The PDK used here is IHP SG13G2 with a modified .lib file: the timing, capacitance and power values were changed, while the .lef, .gds and wire RC files are unchanged. All results below are for the modified .lib, and differ from what the original PDK gives.

**config.mk**
```make
export PLATFORM = ihp-sg13g2
export DESIGN_NAME = mlu_div
export DESIGN_NICKNAME = d
export VERILOG_FILES = /design/src/rtl/mlu_div.sv
export SDC_FILE = /design/constraint.sdc
export NUM_CORES = 1
export LEC_CHECK = 0
export BUFFER_PORTS_ARGS = -buffer_cell sg13g2_buf_2
export CORE_AREA = 18 18 107 110
export DETAILED_ROUTE_END_ITERATION = 8
export DIE_AREA = 0 0 125 128
export HOLD_SLACK_MARGIN = 0.15
export LIB_FILES = /design/modified/sg13g2_stdcell_typ_1p20V_25C.lib
export PLACE_DENSITY_LB_ADDON = 0.1
export SYNTH_ARGS = -nofsm -noshare
export SYNTH_HDL_FRONTEND = slang
export SYNTH_SLANG_ARGS = --single-unit
export TNS_END_PERCENT = 100
```
**constraint.sdc**
```tcl
create_clock -name clk -period 1.76 [get_ports clk]
set_input_delay 0.088 -clock clk [delete_from_list [all_inputs] [get_ports clk]]
set_output_delay 0.088 -clock clk [all_outputs]
set_load 0.005 [all_outputs]
```
**src/rtl/mlu_div.sv**
```systemverilog
// mlu_div: sequential restoring divider, one quotient bit per clock, start/ready handshake.
// Optional self-check output chk_err is enabled by defining MLU_DIV_CHECK_EN.
module mlu_div #(
    parameter int DW = 6,
    parameter int VW = 3
) (
    input  logic          clk,
    input  logic          rst_n,
    input  logic          start,
    input  logic [DW-1:0] dividend,
    input  logic [VW-1:0] divisor,
    output logic          ready,
    output logic [DW-1:0] quotient,
    output logic [VW-1:0] remainder,
    output logic          div_zero
`ifdef MLU_DIV_CHECK_EN
    , output logic        chk_err
`endif
);
    localparam int CW = $clog2(DW + 1);

    typedef enum logic [1:0] {IDLE, BUSY, ZERO, DONE} state_t;

    state_t        state, state_nx;
    logic [DW-1:0] d, q, q_nx;
    logic [VW-1:0] v, r, r_nx;
    logic [VW:0]   t;
    logic [CW-1:0] cnt;
    logic          ge, accept, last;

    // The partial remainder stays below V after each step, so the extra bit lives only in T.
    always_comb begin
        accept = start && (state == IDLE || state == DONE);
        t      = {r, d[DW-1]};
        ge     = t >= {1'b0, v};
        r_nx   = ge ? VW'(t - {1'b0, v}) : t[VW-1:0];
        q_nx   = {q[DW-2:0], ge};
        last   = cnt == CW'(1);
    end

    always_comb begin
        state_nx = state;
        case (state)
            IDLE, DONE: if (accept) state_nx = (divisor == '0) ? ZERO : BUSY;
            BUSY:       if (last) state_nx = DONE;
            ZERO:       state_nx = DONE;
            default:    state_nx = IDLE;
        endcase
    end

    always_ff @(posedge clk or negedge rst_n)
        if (!rst_n) state <= IDLE;
        else        state <= state_nx;

`ifdef MLU_DIV_CHECK_EN
    localparam int PW = DW + VW;
    logic [DW-1:0] dvd;
    logic [PW-1:0] prod;
    always_comb prod = PW'(q_nx) * PW'(v) + PW'(r_nx);
`endif

    always_ff @(posedge clk or negedge rst_n) begin
        if (!rst_n) begin
            d         <= '0;
            v         <= '0;
            r         <= '0;
            q         <= '0;
            cnt       <= '0;
            ready     <= 1'b0;
            quotient  <= '0;
            remainder <= '0;
            div_zero  <= 1'b0;
`ifdef MLU_DIV_CHECK_EN
            dvd       <= '0;
            chk_err   <= 1'b0;
`endif
        end else if (accept) begin
            d        <= dividend;
            v        <= divisor;
            r        <= '0;
            q        <= '0;
            cnt      <= CW'(DW);
            ready    <= 1'b0;
            div_zero <= 1'b0;
`ifdef MLU_DIV_CHECK_EN
            dvd      <= dividend;
`endif
        end else if (state == BUSY) begin
            d   <= {d[DW-2:0], 1'b0};
            r   <= r_nx;
            q   <= q_nx;
            cnt <= cnt - CW'(1);
            if (last) begin
                quotient  <= q_nx;
                remainder <= r_nx;
                ready     <= 1'b1;
`ifdef MLU_DIV_CHECK_EN
                chk_err   <= prod != PW'(dvd);
`endif
            end
        end else if (state == ZERO) begin
            quotient  <= '1;
            remainder <= '0;
            div_zero  <= 1'b1;
            ready     <= 1'b1;
`ifdef MLU_DIV_CHECK_EN
            chk_err   <= 1'b0;
`endif
        end
    end
endmodule
```
**ihp-sg13g2_excerpts/config.mk**
```make
# Excerpt of ihp-sg13g2/config.mk
# A value set with ?= is a default, which the design's own settings replace.
export DONT_USE_CELLS += \
sg13g2_lgcp_1 \
sg13g2_sighold \
sg13g2_slgcp_1 \
sg13g2_dfrbp_2
export IO_PLACER_V ?= Metal2
export IO_PLACER_H ?= Metal3
export CORE_MARGIN ?= 17.5
export PLACE_DENSITY ?= 0.65
export MIN_ROUTING_LAYER    ?= Metal2
export MAX_ROUTING_LAYER    ?= Metal5
```
**ihp-sg13g2_excerpts/tech.lef**
```lef
# Excerpt of ihp-sg13g2/lef/sg13g2_tech.lef
LAYER Metal2
  TYPE ROUTING ;
  DIRECTION VERTICAL ;
  PITCH 0.48 ;
  WIDTH 0.20 ;
END Metal2
LAYER Metal3
  TYPE ROUTING ;
  DIRECTION HORIZONTAL ;
  PITCH 0.42 ;
  WIDTH 0.20 ;
END Metal3
LAYER Metal4
  TYPE ROUTING ;
  DIRECTION VERTICAL ;
  PITCH 0.48 ;
  WIDTH 0.20 ;
END Metal4
LAYER Metal5
  TYPE ROUTING ;
  DIRECTION HORIZONTAL ;
  PITCH 0.42 ;
  WIDTH 0.20 ;
END Metal5
# Excerpt of ihp-sg13g2/lef/sg13g2_stdcell.lef
SITE CoreSite
  CLASS CORE ;
  SIZE 0.48 BY 3.78 ;
END CoreSite
```
**ihp-sg13g2_excerpts/setRC.tcl**
```tcl
# Excerpt of ihp-sg13g2/setRC.tcl
# kohm/um and pF/um, for estimates until the routed wires are extracted.
set_layer_rc -layer Metal2 -resistance 2.53519E-03 -capacitance 1.69121E-04
set_layer_rc -layer Metal3 -resistance 1.54329E-03 -capacitance 1.82832E-04
set_layer_rc -layer Metal4 -resistance 6.31424E-04 -capacitance 1.66454E-04
set_layer_rc -layer Metal5 -resistance 6.84051E-04 -capacitance 8.57431E-05
set_wire_rc -signal -resistance 2.07259E-03 -capacitance 1.73072E-04
set_wire_rc -clock -resistance 2.48603E-03 -capacitance 1.44812E-04
```
**ihp-sg13g2_excerpts/modified/cells.lib**
```liberty
/* modified .lib (not the original values) */
/* An excerpt, not the whole library; the values are the modified ones that the flow read. It holds,
   for a selection of cell families, the type with the most total area after synthesis (run 1). It
   also covers part of the worst setup path after layout (run 1). Delay tables are given for some
   arcs of that path, cut to the rows and columns near its slews and loads. Where several tables fit
   an arc's edges, the slowest sets its delay; tables that set no delay on this path are left out.
   Further tables are examples, with their first few index points only. Everything else is left out.
   */
/* /design/modified/sg13g2_stdcell_typ_1p20V_25C.lib (modified) */
library (sg13g2_stdcell_typ_1p20V_25C) {
  delay_model : table_lookup;
  capacitive_load_unit (1,pf);
  leakage_power_unit : "1pW";
  time_unit : "1ns";
  voltage_unit : "1V";
  input_threshold_pct_fall : 50;
  input_threshold_pct_rise : 50;
  nom_voltage : 1.2;
  output_threshold_pct_fall : 50;
  output_threshold_pct_rise : 50;
  slew_lower_threshold_pct_fall : 20;
  slew_lower_threshold_pct_rise : 20;
  slew_upper_threshold_pct_fall : 80;
  slew_upper_threshold_pct_rise : 80;
  power_lut_template (POWER_7x7ds1) {
    variable_1 : input_transition_time;
    variable_2 : total_output_net_capacitance;
  }
  lu_table_template (TIMING_DELAY_7x7ds1) {
    variable_1 : input_net_transition;
    variable_2 : total_output_net_capacitance;
  }
  power_lut_template (passive_POWER_7x1ds1) {
    variable_1 : input_transition_time;
  }
  cell (sg13g2_a22oi_1) {
    area : 10.8486;
    cell_leakage_power : 147.197;
    pin (Y) {
      direction : "output";
      function : "!((A1*A2)+(B1*B2))";
      timing () {
        related_pin : "B1";
        timing_sense : negative_unate;
        timing_type : combinational;
        when : "(A1 * !A2)";
        cell_fall (TIMING_DELAY_7x7ds1) {
          index_1 ("0.0186, 0.0966, 0.174");
          index_2 ("0.001, 0.0234, 0.039");
          values ( \
            "0.0369321, 0.124572, 0.184655", \
            "0.0611695, 0.159588, 0.220373", \
            "0.0759046, 0.189275, 0.252896" \
          );
        }
      }
      internal_power () {
        related_pin : "B2";
        rise_power (POWER_7x7ds1) {
          index_1 ("0.0186, 0.0966");
          index_2 ("0.001, 0.0234, 0.039");
          values ( \
            "0.00225358, 0.00246638, 0.0024561", \
            "0.00202296, 0.00226946, 0.00232207" \
          );
        }
      }
    }
    pin (A1) {
      direction : "input";
      capacitance : 0.0026691;
    }
    pin (A2) {
      direction : "input";
      capacitance : 0.00266229;
    }
    pin (B1) {
      direction : "input";
      capacitance : 0.00261257;
    }
    pin (B2) {
      direction : "input";
      capacitance : 0.00259324;
    }
  }
  cell (sg13g2_and3_1) {
    area : 12.7008;
    cell_leakage_power : 167.195;
    pin (X) {
      direction : "output";
      function : "(A*B*C)";
      timing () {
        related_pin : "C";
        timing_sense : positive_unate;
        timing_type : combinational;
        cell_rise (TIMING_DELAY_7x7ds1) {
          index_1 ("0.0186, 0.0966, 0.174");
          index_2 ("0.001, 0.0234");
          values ( \
            "0.162686, 0.281752", \
            "0.20856, 0.328657", \
            "0.241391, 0.363792" \
          );
        }
      }
    }
    pin (A) {
      direction : "input";
      capacitance : 0.00301751;
    }
    pin (B) {
      direction : "input";
      capacitance : 0.00299215;
    }
    pin (C) {
      direction : "input";
      capacitance : 0.00300175;
    }
  }
  cell (sg13g2_buf_1) {
    area : 7.2576;
    pin (X) {
      direction : "output";
      function : "A";
      timing () {
        related_pin : "A";
        timing_sense : positive_unate;
        timing_type : combinational;
        cell_rise (TIMING_DELAY_7x7ds1) {
          index_1 ("0.0966, 0.174");
          index_2 ("0.001, 0.0234");
          values ( \
            "0.116994, 0.210411", \
            "0.146341, 0.240798" \
          );
        }
      }
    }
    pin (A) {
      direction : "input";
      capacitance : 0.00187861;
    }
  }
  cell (sg13g2_buf_8) {
    area : 23.5872;
    cell_leakage_power : 907.424;
    pin (X) {
      direction : "output";
      function : "A";
    }
    pin (A) {
      direction : "input";
      capacitance : 0.0071096;
    }
  }
  cell (sg13g2_dfrbpq_1) {
    area : 48.9888;
    cell_leakage_power : 827.036;
    pin (Q) {
      direction : "output";
      function : "IQ";
      timing () {
        related_pin : "CLK";
        timing_sense : non_unate;
        timing_type : rising_edge;
        cell_rise (TIMING_DELAY_7x7ds1) {
          index_1 ("0.0186, 0.0966, 0.174");
          index_2 ("0.001, 0.0234, 0.039");
          values ( \
            "0.2204, 0.312394, 0.37347", \
            "0.273375, 0.36618, 0.427419", \
            "0.309568, 0.402202, 0.463426" \
          );
        }
      }
    }
    pin (CLK) {
      direction : "input";
      capacitance : 0.00271429;
      internal_power () {
        rise_power (passive_POWER_7x1ds1) {
          index_1 ("0.0186, 0.0966");
          values ( \
            "0.0106049, 0.0102341" \
          );
        }
      }
    }
    pin (D) {
      direction : "input";
      capacitance : 0.00139123;
    }
    pin (RESET_B) {
      direction : "input";
      capacitance : 0.00498493;
    }
    ff (IQ,IQN) {
      clear : "RESET_B'";
      clocked_on : "CLK";
      next_state : "D";
    }
  }
  cell (sg13g2_inv_1) {
    area : 5.4432;
    cell_leakage_power : 71.8236;
    pin (Y) {
      direction : "output";
      function : "!(A)";
      timing () {
        related_pin : "A";
        timing_sense : negative_unate;
        timing_type : combinational;
        cell_rise (TIMING_DELAY_7x7ds1) {
          index_1 ("0.0186, 0.0966, 0.174");
          index_2 ("0.001, 0.0234");
          values ( \
            "0.0199478, 0.08235", \
            "0.0386384, 0.123558", \
            "0.0479755, 0.156199" \
          );
        }
      }
    }
    pin (A) {
      direction : "input";
      capacitance : 0.00243733;
    }
  }
  cell (sg13g2_mux2_1) {
    area : 18.144;
    cell_leakage_power : 246.339;
    pin (X) {
      direction : "output";
      function : "(!S*A0)+(S*A1)";
      timing () {
        related_pin : "A0";
        timing_sense : positive_unate;
        timing_type : combinational;
        cell_rise (TIMING_DELAY_7x7ds1) {
          index_1 ("0.0186, 0.0966");
          index_2 ("0.001, 0.0234, 0.039");
          values ( \
            "0.100314, 0.189982, 0.246345", \
            "0.145406, 0.235497, 0.291982" \
          );
        }
      }
    }
    pin (A0) {
      direction : "input";
      capacitance : 0.00241908;
    }
    pin (A1) {
      direction : "input";
      capacitance : 0.00250961;
    }
    pin (S) {
      direction : "input";
      capacitance : 0.00439377;
    }
  }
  cell (sg13g2_nand2_1) {
    area : 7.2576;
    cell_leakage_power : 162.491;
    pin (Y) {
      direction : "output";
      function : "!(A*B)";
      timing () {
        related_pin : "A";
        timing_sense : negative_unate;
        timing_type : combinational;
        cell_rise (TIMING_DELAY_7x7ds1) {
          index_1 ("0.0186, 0.0966");
          index_2 ("0.001, 0.0234, 0.039");
          values ( \
            "0.0295334, 0.112918, 0.169125", \
            "0.0568173, 0.168367, 0.226578" \
          );
        }
      }
      internal_power () {
        related_pin : "B";
        rise_power (POWER_7x7ds1) {
          index_1 ("0.0186, 0.0966, 0.174");
          index_2 ("0.001, 0.0234");
          values ( \
            "0.00222505, 0.00239335", \
            "0.00205104, 0.00223807", \
            "0.00218375, 0.00216773" \
          );
        }
      }
    }
    pin (A) {
      direction : "input";
      capacitance : 0.00317452;
    }
    pin (B) {
      direction : "input";
      capacitance : 0.00327593;
    }
  }
  cell (sg13g2_nand2b_2) {
    area : 14.5152;
    pin (Y) {
      direction : "output";
      function : "!(!A_N*B)";
      timing () {
        related_pin : "A_N";
        timing_sense : positive_unate;
        timing_type : combinational;
        cell_rise (TIMING_DELAY_7x7ds1) {
          index_1 ("0.174, 0.3294");
          index_2 ("0.001, 0.0468, 0.078");
          values ( \
            "0.174125, 0.265242, 0.321654", \
            "0.224366, 0.319007, 0.375213" \
          );
        }
      }
    }
    pin (A_N) {
      direction : "input";
      capacitance : 0.00241965;
    }
    pin (B) {
      direction : "input";
      capacitance : 0.00617723;
    }
  }
  cell (sg13g2_nor3_1) {
    area : 9.072;
    cell_leakage_power : 130.265;
    pin (Y) {
      direction : "output";
      function : "!(A+B+C)";
      timing () {
        related_pin : "A";
        timing_sense : negative_unate;
        timing_type : combinational;
        cell_rise (TIMING_DELAY_7x7ds1) {
          index_1 ("0.0186, 0.0966");
          index_2 ("0.001, 0.0234");
          values ( \
            "0.0744636, 0.267334", \
            "0.0992698, 0.293894" \
          );
        }
      }
    }
    pin (A) {
      direction : "input";
      capacitance : 0.00349274;
    }
    pin (B) {
      direction : "input";
      capacitance : 0.00350582;
    }
    pin (C) {
      direction : "input";
      capacitance : 0.00336256;
    }
  }
  cell (sg13g2_o21ai_1) {
    area : 9.072;
    cell_leakage_power : 178.562;
    pin (Y) {
      direction : "output";
      function : "!((A1+A2)*B1)";
      timing () {
        related_pin : "A1";
        timing_sense : negative_unate;
        timing_type : combinational;
        cell_rise (TIMING_DELAY_7x7ds1) {
          index_1 ("0.0186, 0.0966");
          index_2 ("0.001, 0.0234");
          values ( \
            "0.0761993, 0.254935", \
            "0.108697, 0.291876" \
          );
        }
      }
    }
    pin (A1) {
      direction : "input";
      capacitance : 0.00397843;
    }
    pin (A2) {
      direction : "input";
      capacitance : 0.00394191;
    }
    pin (B1) {
      direction : "input";
      capacitance : 0.00378736;
    }
  }
  cell (sg13g2_xnor2_1) {
    area : 14.5152;
    cell_leakage_power : 313.575;
    pin (Y) {
      direction : "output";
      function : "!(A^B)";
      timing () {
        related_pin : "A";
        timing_sense : non_unate;
        timing_type : combinational;
        cell_rise (TIMING_DELAY_7x7ds1) {
          index_1 ("0.0186, 0.0966, 0.174");
          index_2 ("0.001, 0.0234, 0.039");
          values ( \
            "0.0538521, 0.184551, 0.273584", \
            "0.0811184, 0.216397, 0.30579", \
            "0.0980567, 0.243903, 0.334069" \
          );
        }
      }
    }
    pin (A) {
      direction : "input";
      capacitance : 0.0059591;
    }
    pin (B) {
      direction : "input";
      capacitance : 0.00539361;
    }
  }
}
```
Results with the modified .lib:
# == Cells and area after synthesis (run 1), for the excerpt's cell types ==
# synth_cell_usage
lib_cell,count,area_um2
dfrbpq_1,33,1616.6
nand2_1,36,261.3
a22oi_1,13,141.0
buf_8,5,117.9
inv_1,15,81.6
o21ai_1,8,72.6
nor3_1,7,63.5
xnor2_1,3,43.5
and3_1,3,38.1
mux2_1,2,36.3
nand2b_2,2,29.0
buf_1,3,21.8
types not in the excerpt (13),53,533.4
all cells,183,3056.8

# == Cell delays on the worst setup path of the routed design (run 1) ==
# Loads are pin plus wire capacitance. Wire resistance can move a delay away from a plain table lookup.
# layout_path_start
path_kind,register to register
launch_clk_at_ns,0.3277
# layout_arcs
lib_cell,arc,edges,input_wire_delay_ns,input_transition_ns,fanout,output_load_pF,cell_delay_ns,out_arrival_ns
dfrbpq_1,CLK to Q,rise to rise,0.0000,0.0591,8,0.0358,0.3887,0.7164
nand2b_2,A_N to Y,rise to rise,0.0005,0.2120,4,0.0183,0.2211,0.9380
and3_1,C to X,rise to rise,0.0001,0.0775,3,0.0130,0.2617,1.1997
buf_1,A to X,rise to rise,0.0001,0.1102,5,0.0229,0.2132,1.4130
buf_1,A to X,rise to rise,0.0003,0.1416,5,0.0194,0.2114,1.6246
a22oi_1,B1 to Y,rise to fall,0.0002,0.1241,1,0.0040,0.0803,1.7051
nand2_1,A to Y,fall to rise,0.0000,0.0626,1,0.0034,0.0556,1.7607
# layout_capture
t_arrival_ns,1.7607
required_ns,1.9218
slack_ns,0.1610

Results with the modified .lib:
==> results.toml, run 1 <==
[route]
routedLengthmetal2_um = 2880
routed_via_density = 6.01
totalWireLength_um = 5570
drt-pass1-iter-count = 4
metal3_length_um = 2660
avgRoutedWirePerCell_um = 22.9
antenna_left = 0
metal4WireLength_um = 28
drtIter0Drc = 71
dr_total_vias = 1460
drc = 0

[setup_path]
crit_family = "simple AND/OR/NAND/NOR gates"
crit_top_cell = "buf_1"
slowest_delay_ns = 0.39
cp_data_arrival_time_ns = 1.76
end_kind = "register"
critPathMaxFanout = 8
slowest_stage = "dfrbpq_1"
path_class = "reg2reg"
cp_cell_sequence = "nand2b_2, and3_1, buf_1, buf_1, a22oi_1, nand2_1"
worst-path-buf-inv = 2
critPathRequiredTime_ns = 1.92
startpoint_type = "register"

[clock_tree]
root_buffer = "buf_4"
h-tree-depth = 3
cts.sinks = 33
cts_resized = 0
clk_latency_ns = 0.33
clockBufferDepth = 2
cts_buffers = 9
cts_tree = "built"
clk_pin_slew_ns = 0.06

[floorplanning]
placementRows = 24
die_w_um = 125
start_util = 0.382
taps = 0
dieArea_um2 = 16000
coreArea_um2 = 8010
chipHeight_um = 128
io_pins = 23

[sta]
drv_fanout = 0
fin_ws_ns = 0.161
setup_viol = 0
final_hold_viol_count = 0
post-route-period-util = 0.908
rsz0062_at_grt = "false"
hold_ws_ns = 0.396
relSlewSlack = 0.867
worst_pin_slew_ns = 0.333
timing.fmax_mhz = 625
min_period_ns = 1.60
finalClockSkew_ns = 0.00419
setup-tns-final_ns = 0
drv_slew = 0

[yosys]
synth.net_count = 195
synth_common_cells = "nand2_1, dfrbpq_1, inv_1, a22oi_1, nand3_1"
synth.distinct_cells = 25
netlist_area_um2 = 3060
ys.flop_type = "dfrbpq_1"
ys_seq_area_frac = 0.529
synth_top_cell_by_area = "dfrbpq_1"
yosysTopAreaCellShare = 0.529
yosysMostFrequentCell = "nand2_1"
yosysWarnings = 1
ys_seq_elements = 33
synthTopCellsByArea = "dfrbpq_1, nand2_1, a22oi_1"
avgSynthCellArea_um2 = 16.7
syn_inst = 183

[power]
p_sw_mw = 0.786
seqPwrFrac = 0.552
power_frac_comb = 0.289
clockPowerShare = 0.159
p_per_area_nw_per_um2 = 761
p_int_mw = 2.00
p_sw_frac = 0.283
vdd_ir_drop_max_mv = 11.1
leakagePower_nw = 509

[placement]
routabilityCongestion = 0.476
port_buffers = 22
hpwl_um = 4170
dp_slack_ns = 0.0819
dp.cells = 213

[layout]
multi_input_area_um2 = 1200
regArea_um2 = 1620
drive_above_1_share = 0.169
nNetsFinal = 250
diodes = 0
syn_to_final_growth_pct = 19.6
fillCellCount = 497
fin_util = 0.457
final_cells = 243

[grt]
grt_usage = 0.0536
grt_max_degree = 9
grt-ovfl-total = 0
grt_pass1_vias = 1609
grt_pass1_wl_um = 9370
antenna_found_initial = 0

[hold_path]
hold_class = "reg2reg"

[job]
max_cap_viol_count = 0

[status]
status = "finished clean"
[final timing paths]
check | start | endpoint | slack, ns | cells past startpoint
worst max register to register | state[0] | d[2] | 0.16 | 6
worst max-delay path | state[0] | d[2] | 0.16 | 6
worst min-delay path | quotient[1] | quotient[1] | 0.40 | 2
worst min register to register | quotient[1] | quotient[1] | 0.40 | 2
max in group asynchronous | rst_n | cnt[2] | 0.70 | 3
min in group asynchronous | rst_n | d[4] | 0.60 | 2
[cell type report]
class	count	share of cell area
Inverter	15	0.0223
Multi-Input combinational cell	125	0.327
Sequential cell	33	0.442
Timing Repair Buffer	54	0.145
Clock buffer	16	0.0635
[registers in the layout, summed over array words and instances, names as in the netlist]
signal     count
quotient       6
state          2
d              6
div_zero       1
r              3
remainder      3
q              5
ready          1
v              3
cnt            3
[routing by layer]
metal   GRT usage  up-vias  share of wire
Metal2      0.132      680           0.52
Metal5          0        -              0
Metal3     0.0884       11           0.48
Metal4          0        0         0.0050
Metal1          -      769              -
[layout by cell type (no fill, tap or decap), types with 6 or more instances in the layout]
master,netlist,final
a22oi_1,13,13
dfrbpq_1,33,33
inv_1,15,15
buf_1,3,21
buf_2,1,22
nand2_1,36,36
dlygate4sd3_1,0,11
buf_4,1,16
a21o_1,10,10
nor2_1,6,6
nor3_1,7,7
nand3_1,13,13
a21oi_1,6,6
o21ai_1,8,8
[worst reg2reg max path: cells and delay by family (launching register included)]
| kind | cells | stage delay (ns) |
|---|---|---|
| DFF | 1 | 0.39 |
| and+or+nand+nor | 3 | 0.54 |
| buffers and inverters | 2 | 0.42 |
| AOI/OAI and AO/OA | 1 | 0.08 |
[cells by family (layout without fill, tap and decap cells)]
kind of cell              Yosys count  in the layout  share of synthesized area
AOI/OAI and AO/OA                  38             38                      0.134
muxes                               2              2                     0.0119
xor gates and xnor gates            3              3                     0.0142
DFF                                33             33                      0.529
and+or+nand+nor                    82             82                      0.231
buffers and inverters              25             85                     0.0801
[repair_timing]
item / 4_1_cts / 5_1_grt
endpoints found under the setup margin: 0 / 3
setup buffers: 0 / 3
hold buffers: 11 / 0
hold endpoints to repair: 12 / 0
[power by group through the flow]
stage	logic, mW	clock network (mW)	registers [mW]
after CTS	0.791	0.451	1.54
final	0.804	0.442	1.54
after floorplan	0.605	0	1.51
after global placement	0.771	0	1.55
after global routing	0.920	0.490	1.57
after detailed placement	0.772	0	1.56
[through the flow]
stage	area [um2]	total power, mW
global placement	3220	2.32
detailed placement	3220	2.33
global route	3660	2.98
CTS	3640	2.78
finish	3660	2.78
floorplan	3060	2.12
Note: power is estimated with default switching activity, not from simulation.
==> run 2, diff against run 1 <==
ABC_AREA = 1   (was default)
CAP_MARGIN = 10   (was default)
CORE_AREA = 18 18 102 105   (was 18 18 107 110)
CTS_CLUSTER_SIZE = 8   (was default)
DIE_AREA = 0 0 120 123   (was 0 0 125 128)
Results with the modified .lib:
==> results.toml, run 2 <==
[status]
status = "finished clean"

[yosys]
yosysMostFrequentCell = "inv_1"
ys_seq_elements = 33
yosys.area_share.simple = 0.130
synth_xor_xnor_area_share = 0.0106
synth_comb_area_leader = "compound AO/OA/AOI/OAI gates"
netlist_area_um2 = 2730
synth.area.mux_share = 0
avgSynthCellArea_um2 = 16.3
yosysTopAreaCellShare = 0.592
synth_compound_area_frac = 0.162
synthTopCellsByArea = "dfrbpq_1, inv_1, a21oi_1"
syn_inst = 168
ys_seq_area_frac = 0.592
synth_common_cells = "inv_1, dfrbpq_1, nor2_1, a21oi_1"
synth.net_count = 180
yosysWarnings = 1
synth.distinct_cells = 20
synth_top_cell_by_area = "dfrbpq_1"
ys.flop_type = "dfrbpq_1"

[power]
leakagePower_nw = 422
p_int_mw = 2.01
seqPwrFrac = 0.542
p_sw_mw = 0.857
p_sw_frac = 0.299
p_per_area_nw_per_um2 = 855
vdd_ir_drop_max_mv = 8.29
clockPowerShare = 0.154
power_frac_comb = 0.303

[setup_path]
critPathMaxFanout = 8
cp_cell_sequence = "nand2_2, buf_1, nor2_1, nand2_1, nor2b_1, o21ai_1"
cp_data_arrival_time_ns = 1.47
crit_family = "simple AND/OR/NAND/NOR gates"
path_class = "reg2reg"
startpoint = "state[0]"
worst-path-buf-inv = 1
critPathRequiredTime_ns = 1.90
reg2reg_from = "state[0]"
slowest_stage = "dfrbpq_1"
slowest_delay_ns = 0.31
startpoint_type = "register"
end_kind = "register"

[sta]
setup_viol = 0
rsz0062_at_grt = "false"
min_period_ns = 1.33
post-route-period-util = 0.755
finalClockSkew_ns = 0.00935
drv_slew = 0
relSlewSlack = 0.865
drv_fanout = 0
setup-tns-final_ns = 0
fin_ws_ns = 0.431
hold_ws_ns = 0.381
final_hold_viol_count = 0
worst_pin_slew_ns = 0.339
timing.fmax_mhz = 753

[floorplanning]
start_util = 0.393
dieArea_um2 = 14800
coreArea_um2 = 6950
io_pins = 23
taps = 0
placementRows = 22
chipHeight_um = 123
die_w_um = 120

[layout]
nNetsFinal = 230
diodes = 0
drive_above_1_share = 0.206
reg_top3 = "d x6, quotient x6, q x5"
final_common_cell = "inv_1"
final_cell_mix = "inv_1, dfrbpq_1, nor2_1"
fillCellCount = 417
syn_to_final_growth_pct = 22.7

[job]
max_cap_viol_count = 0

[clock_tree]
clockBufferDepth = 2
holdBufCountCts = 11
cts_buffers = 9
clk_latency_ns = 0.32
root_buffer = "buf_4"
cts_setup_buffers = 0
cts_resized = 0
cts.sinks = 33
h-tree-depth = 3
clk_pin_slew_ns = 0.06
cts_tree = "built"

[grt]
grt-ovfl-total = 0
grt_usage = 0.0465
grt_pass1_vias = 1250
grt_pass1_wl_um = 7460
grt_max_degree = 9
antenna_found_initial = 0

[route]
dr_total_vias = 1249
drc = 0
routed_via_density = 5.60
totalWireLength_um = 4640
drt-pass1-iter-count = 4
antenna_left = 0
avgRoutedWirePerCell_um = 20.8
drtIter0Drc = 58

[placement]
hpwl_um = 3460
dp_slack_ns = 0.481
port_buffers = 22
routabilityCongestion = 0.471

[hold_path]
min_from = "quotient[3]"
hold_class = "reg2reg"
==> run 2: changes by cell type after synthesis, moves of 9 or more <==
cell	change
nor2_1	+17
a21oi_1	+15
inv_1	+21
nand3_1	-12
a21o_1	-9
nand2_1	-30
==> run 2: layout make-up <==
cell class / instances / area, um2 / share of cell area
multi-input combinational: 92 / 826 / 0.246
clock buffer: 16 / 232 / 0.0693
inverter: 40 / 232 / 0.0693
timing repair buffer: 42 / 445 / 0.133
sequential: 33 / 1620 / 0.482
==> run 2: through the flow <==
| step | power (mW) | util | instance area [um2] | std cells |
|---|---|---|---|---|
| 4_1_cts | 2.89 | 0.482 | 3350 | 223 |
| 2_1_floorplan | 2.19 | - | 2730 | 168 |
| 3_3_place_gp | 2.42 | 0.423 | 2940 | 196 |
| 5_1_grt | 3.08 | 0.482 | 3350 | 223 |
| 6_report | 2.87 | 0.482 | 3350 | 223 |
| 3_5_place_dp | 2.43 | 0.423 | 2940 | 196 |
==> run 2: final timing paths <==
kind / to / slack [ns] / cells past startpoint
min in group asynchronous: state[0] / 0.63 / 2
worst max register to register: cnt[1] / 0.43 / 6
worst min-delay path: quotient[3] / 0.38 / 2
worst min register to register: quotient[3] / 0.38 / 2
max in group asynchronous: cnt[2] / 0.64 / 3
worst max-delay path: cnt[1] / 0.43 / 6
==> run 2: logic make-up (layout without fill, tap and decap cells) <==
family / after synthesis / in the layout
flip-flops: 33 / 33
AND/OR/NAND/NOR: 44 / 44
XOR/XNOR: 2 / 2
AO/OA/AOI/OAI: 46 / 46
buffers and inverters: 43 / 98
==> run 2: layer usage <==
| layer | vias to the layer above | routed length, um | GRT usage |
|---|---|---|---|
| Metal2 | 569 | 2390 | 0.112 |
| Metal1 | 666 | - | - |
| Metal5 | - | 0 | 0 |
| Metal4 | 0 | 91 | 0.00186 |
| Metal3 | 14 | 2160 | 0.0762 |
==> run 2: power by group through the flow <==
stage | Clock (mW) | Combinational, mW | Sequential (mW)
after floorplan | 0 | 0.635 | 1.55
after global placement | 0 | 0.847 | 1.57
after detailed placement | 0 | 0.857 | 1.58
after CTS | 0.451 | 0.878 | 1.56
after global routing | 0.490 | 1.01 | 1.58
final | 0.442 | 0.869 | 1.55
==> run 2: worst reg2reg max path, stage delays in order (launching register included) <==
cell	delay, ns
dfrbpq_1	0.31
nand2_2	0.12
buf_1	0.24
nor2_1	0.16
nand2_1	0.16
nor2b_1	0.11
o21ai_1	0.05
==> run 3, diff against run 2 <==
ABC_AREA = 0   (was 1)
CORE_AREA = 18 18 107 110   (was 18 18 102 105)
DIE_AREA = 0 0 125 128   (was 0 0 120 123)
clock period = 1.1 ns   (was 1.76 ns; I/O delays follow)
Results with the modified .lib:
==> results.toml, run 3 (synthesized netlist as in run 1, its figures left out) <==
[placement]
hpwl_um = 4330
dp.cells = 241
dp_slack_ns = -0.181
port_buffers = 22
routabilityCongestion = 0.480

[layout]
final_cells = 273
drive_above_1_share = 0.355
final_cell_mix = "buf_2, buf_1, dfrbpq_1"
syn_to_final_growth_pct = 38.8
diodes = 0
reg_top3 = "d x6, quotient x6, q x5"
fillCellCount = 473
nNetsFinal = 280
fin_util = 0.529
final_common_cell = "buf_2"

[sta]
drv_slew = 0
post-route-period-util = 1.16
timing.fmax_mhz = 781
final_hold_viol_count = 0
worst_pin_slew_ns = 0.231
setup-tns-final_ns = -3.52
hold_ws_ns = 0.171
finalClockSkew_ns = 0.00464
fin_ws_ns = -0.181
relSlewSlack = 0.908
min_period_ns = 1.28
setup_viol = 30
rsz0062_at_grt = "true"
drv_fanout = 0

[clock_tree]
root_buffer = "buf_4"
clockBufferDepth = 2
cts.sinks = 33
clk_pin_slew_ns = 0.06
h-tree-depth = 3
cts_tree = "built"
clk_latency_ns = 0.33
cts_buffers = 9

[grt]
use_metal2 = 0.132
antenna_found_initial = 0
gr-usage-metal3 = 0.0862
grt_max_degree = 9
grtUsagemetal4 = 0
busiest_layer = "Metal2"
grt_pass1_vias = 1582
grt_pass1_wl_um = 9170
grt_usage = 0.0529
grt-ovfl-total = 0

[route]
antenna_left = 0
metal3_length_um = 2480
drt-pass1-iter-count = 4
totalWireLength_um = 5770
avgRoutedWirePerCell_um = 21.1
dr_total_vias = 1509
routed_via_density = 5.53
drtIter0Drc = 74
metal4WireLength_um = 88
routedLengthmetal2_um = 3200
drc = 0

[setup_path]
critPathRequiredTime_ns = 1.27
reg2reg_slack_ns = -0.18
slowest_delay_ns = 0.32
worst-path-buf-inv = 1
critPathMaxFanout = 5
slowest_stage = "dfrbpq_2"
cp_data_arrival_time_ns = 1.45
cp_cell_sequence = "nand2b_2, and3_2, buf_8, mux2_1"
startpoint_type = "register"
crit_family = "simple AND/OR/NAND/NOR gates"
path_class = "reg2reg"
end_kind = "register"

[power]
p_per_area_nw_per_um2 = 1160
vdd_ir_drop_max_mv = 6.19
leakagePower_nw = 456

[floorplanning]
placementRows = 24
taps = 0
chipHeight_um = 128
io_pins = 23
start_util = 0.382
coreArea_um2 = 8010
dieArea_um2 = 16000
die_w_um = 125

[job]
max_cap_viol_count = 0

[hold_path]
hold_class = "in2reg"

[status]
violations = "negative setup slack"
status = "finished, violations left"
[run 3: changes by cell type in the layout (fill, tap and decap cells not counted), sizes merged, moves of 5 or more]
cell and delta:
nand2b +5, nand2 +29, nand3 +12, nor2b -5, inv -25, nor2 -19, a21o +9, a21oi -15
nor3 +5, buf +42
[run 3: where the power goes]
part	internal (mW)	total, mW	switching [mW]
Clock	0.404	0.702	0.298
Combinational	0.893	1.80	0.906
Sequential	2.23	2.42	0.198
[run 3: metal layers]
layer,share of wire,vias up
Metal1,-,825
Metal2,0.55,675
Metal3,0.43,9
Metal4,0.015,0
Metal5,0,-
[run 3: cell type report]
cell class                 instances  area (um2)  area share
multi-input combinational        125        1310       0.309
inverter                          15        81.6      0.0192
sequential                        33        1630       0.384
clock buffer                      16         232      0.0547
timing repair buffer              84         989       0.233
[run 3: per-stage QoR]
stage                     cell area, um2  power (mW)
after detailed placement            3470        3.88
after global placement              3470        3.83
after global routing                4240        5.24
final                               4240        4.92
after CTS                           4000        4.73
after floorplan                     3090        3.43
[run 3: worst paths after layout]
| path | startpoint | end | depth (start not counted) |
|---|---|---|---|
| setup reg to reg | state[1] | v[0] | 4 |
| hold / removal | start | ready | 5 |
| max in group asynchronous | rst_n | d[2] | 4 |
| min in group asynchronous | rst_n | state[1] | 2 |
| hold reg to reg | quotient[1] | quotient[1] | 2 |
| setup / recovery | state[1] | v[0] | 4 |
[run 3: timing repair]
| item | 4_1_cts | 5_1_grt |
|---|---|---|
| setup buffers | 2 | 3 |
| hold buffers | 11 | 0 |
| hold endpoints to repair | 14 | 0 |
| pin swaps | 8 | 10 |
| gates resized for setup | 24 | 36 |
| setup endpoints to repair | 32 | 50 |
[run 3: worst min-delay path: cells and delay by family]
kind / cells / cell delay [ns]
buffers and inverters: 3 / 0.25
and+or+nand+nor: 2 / 0.14
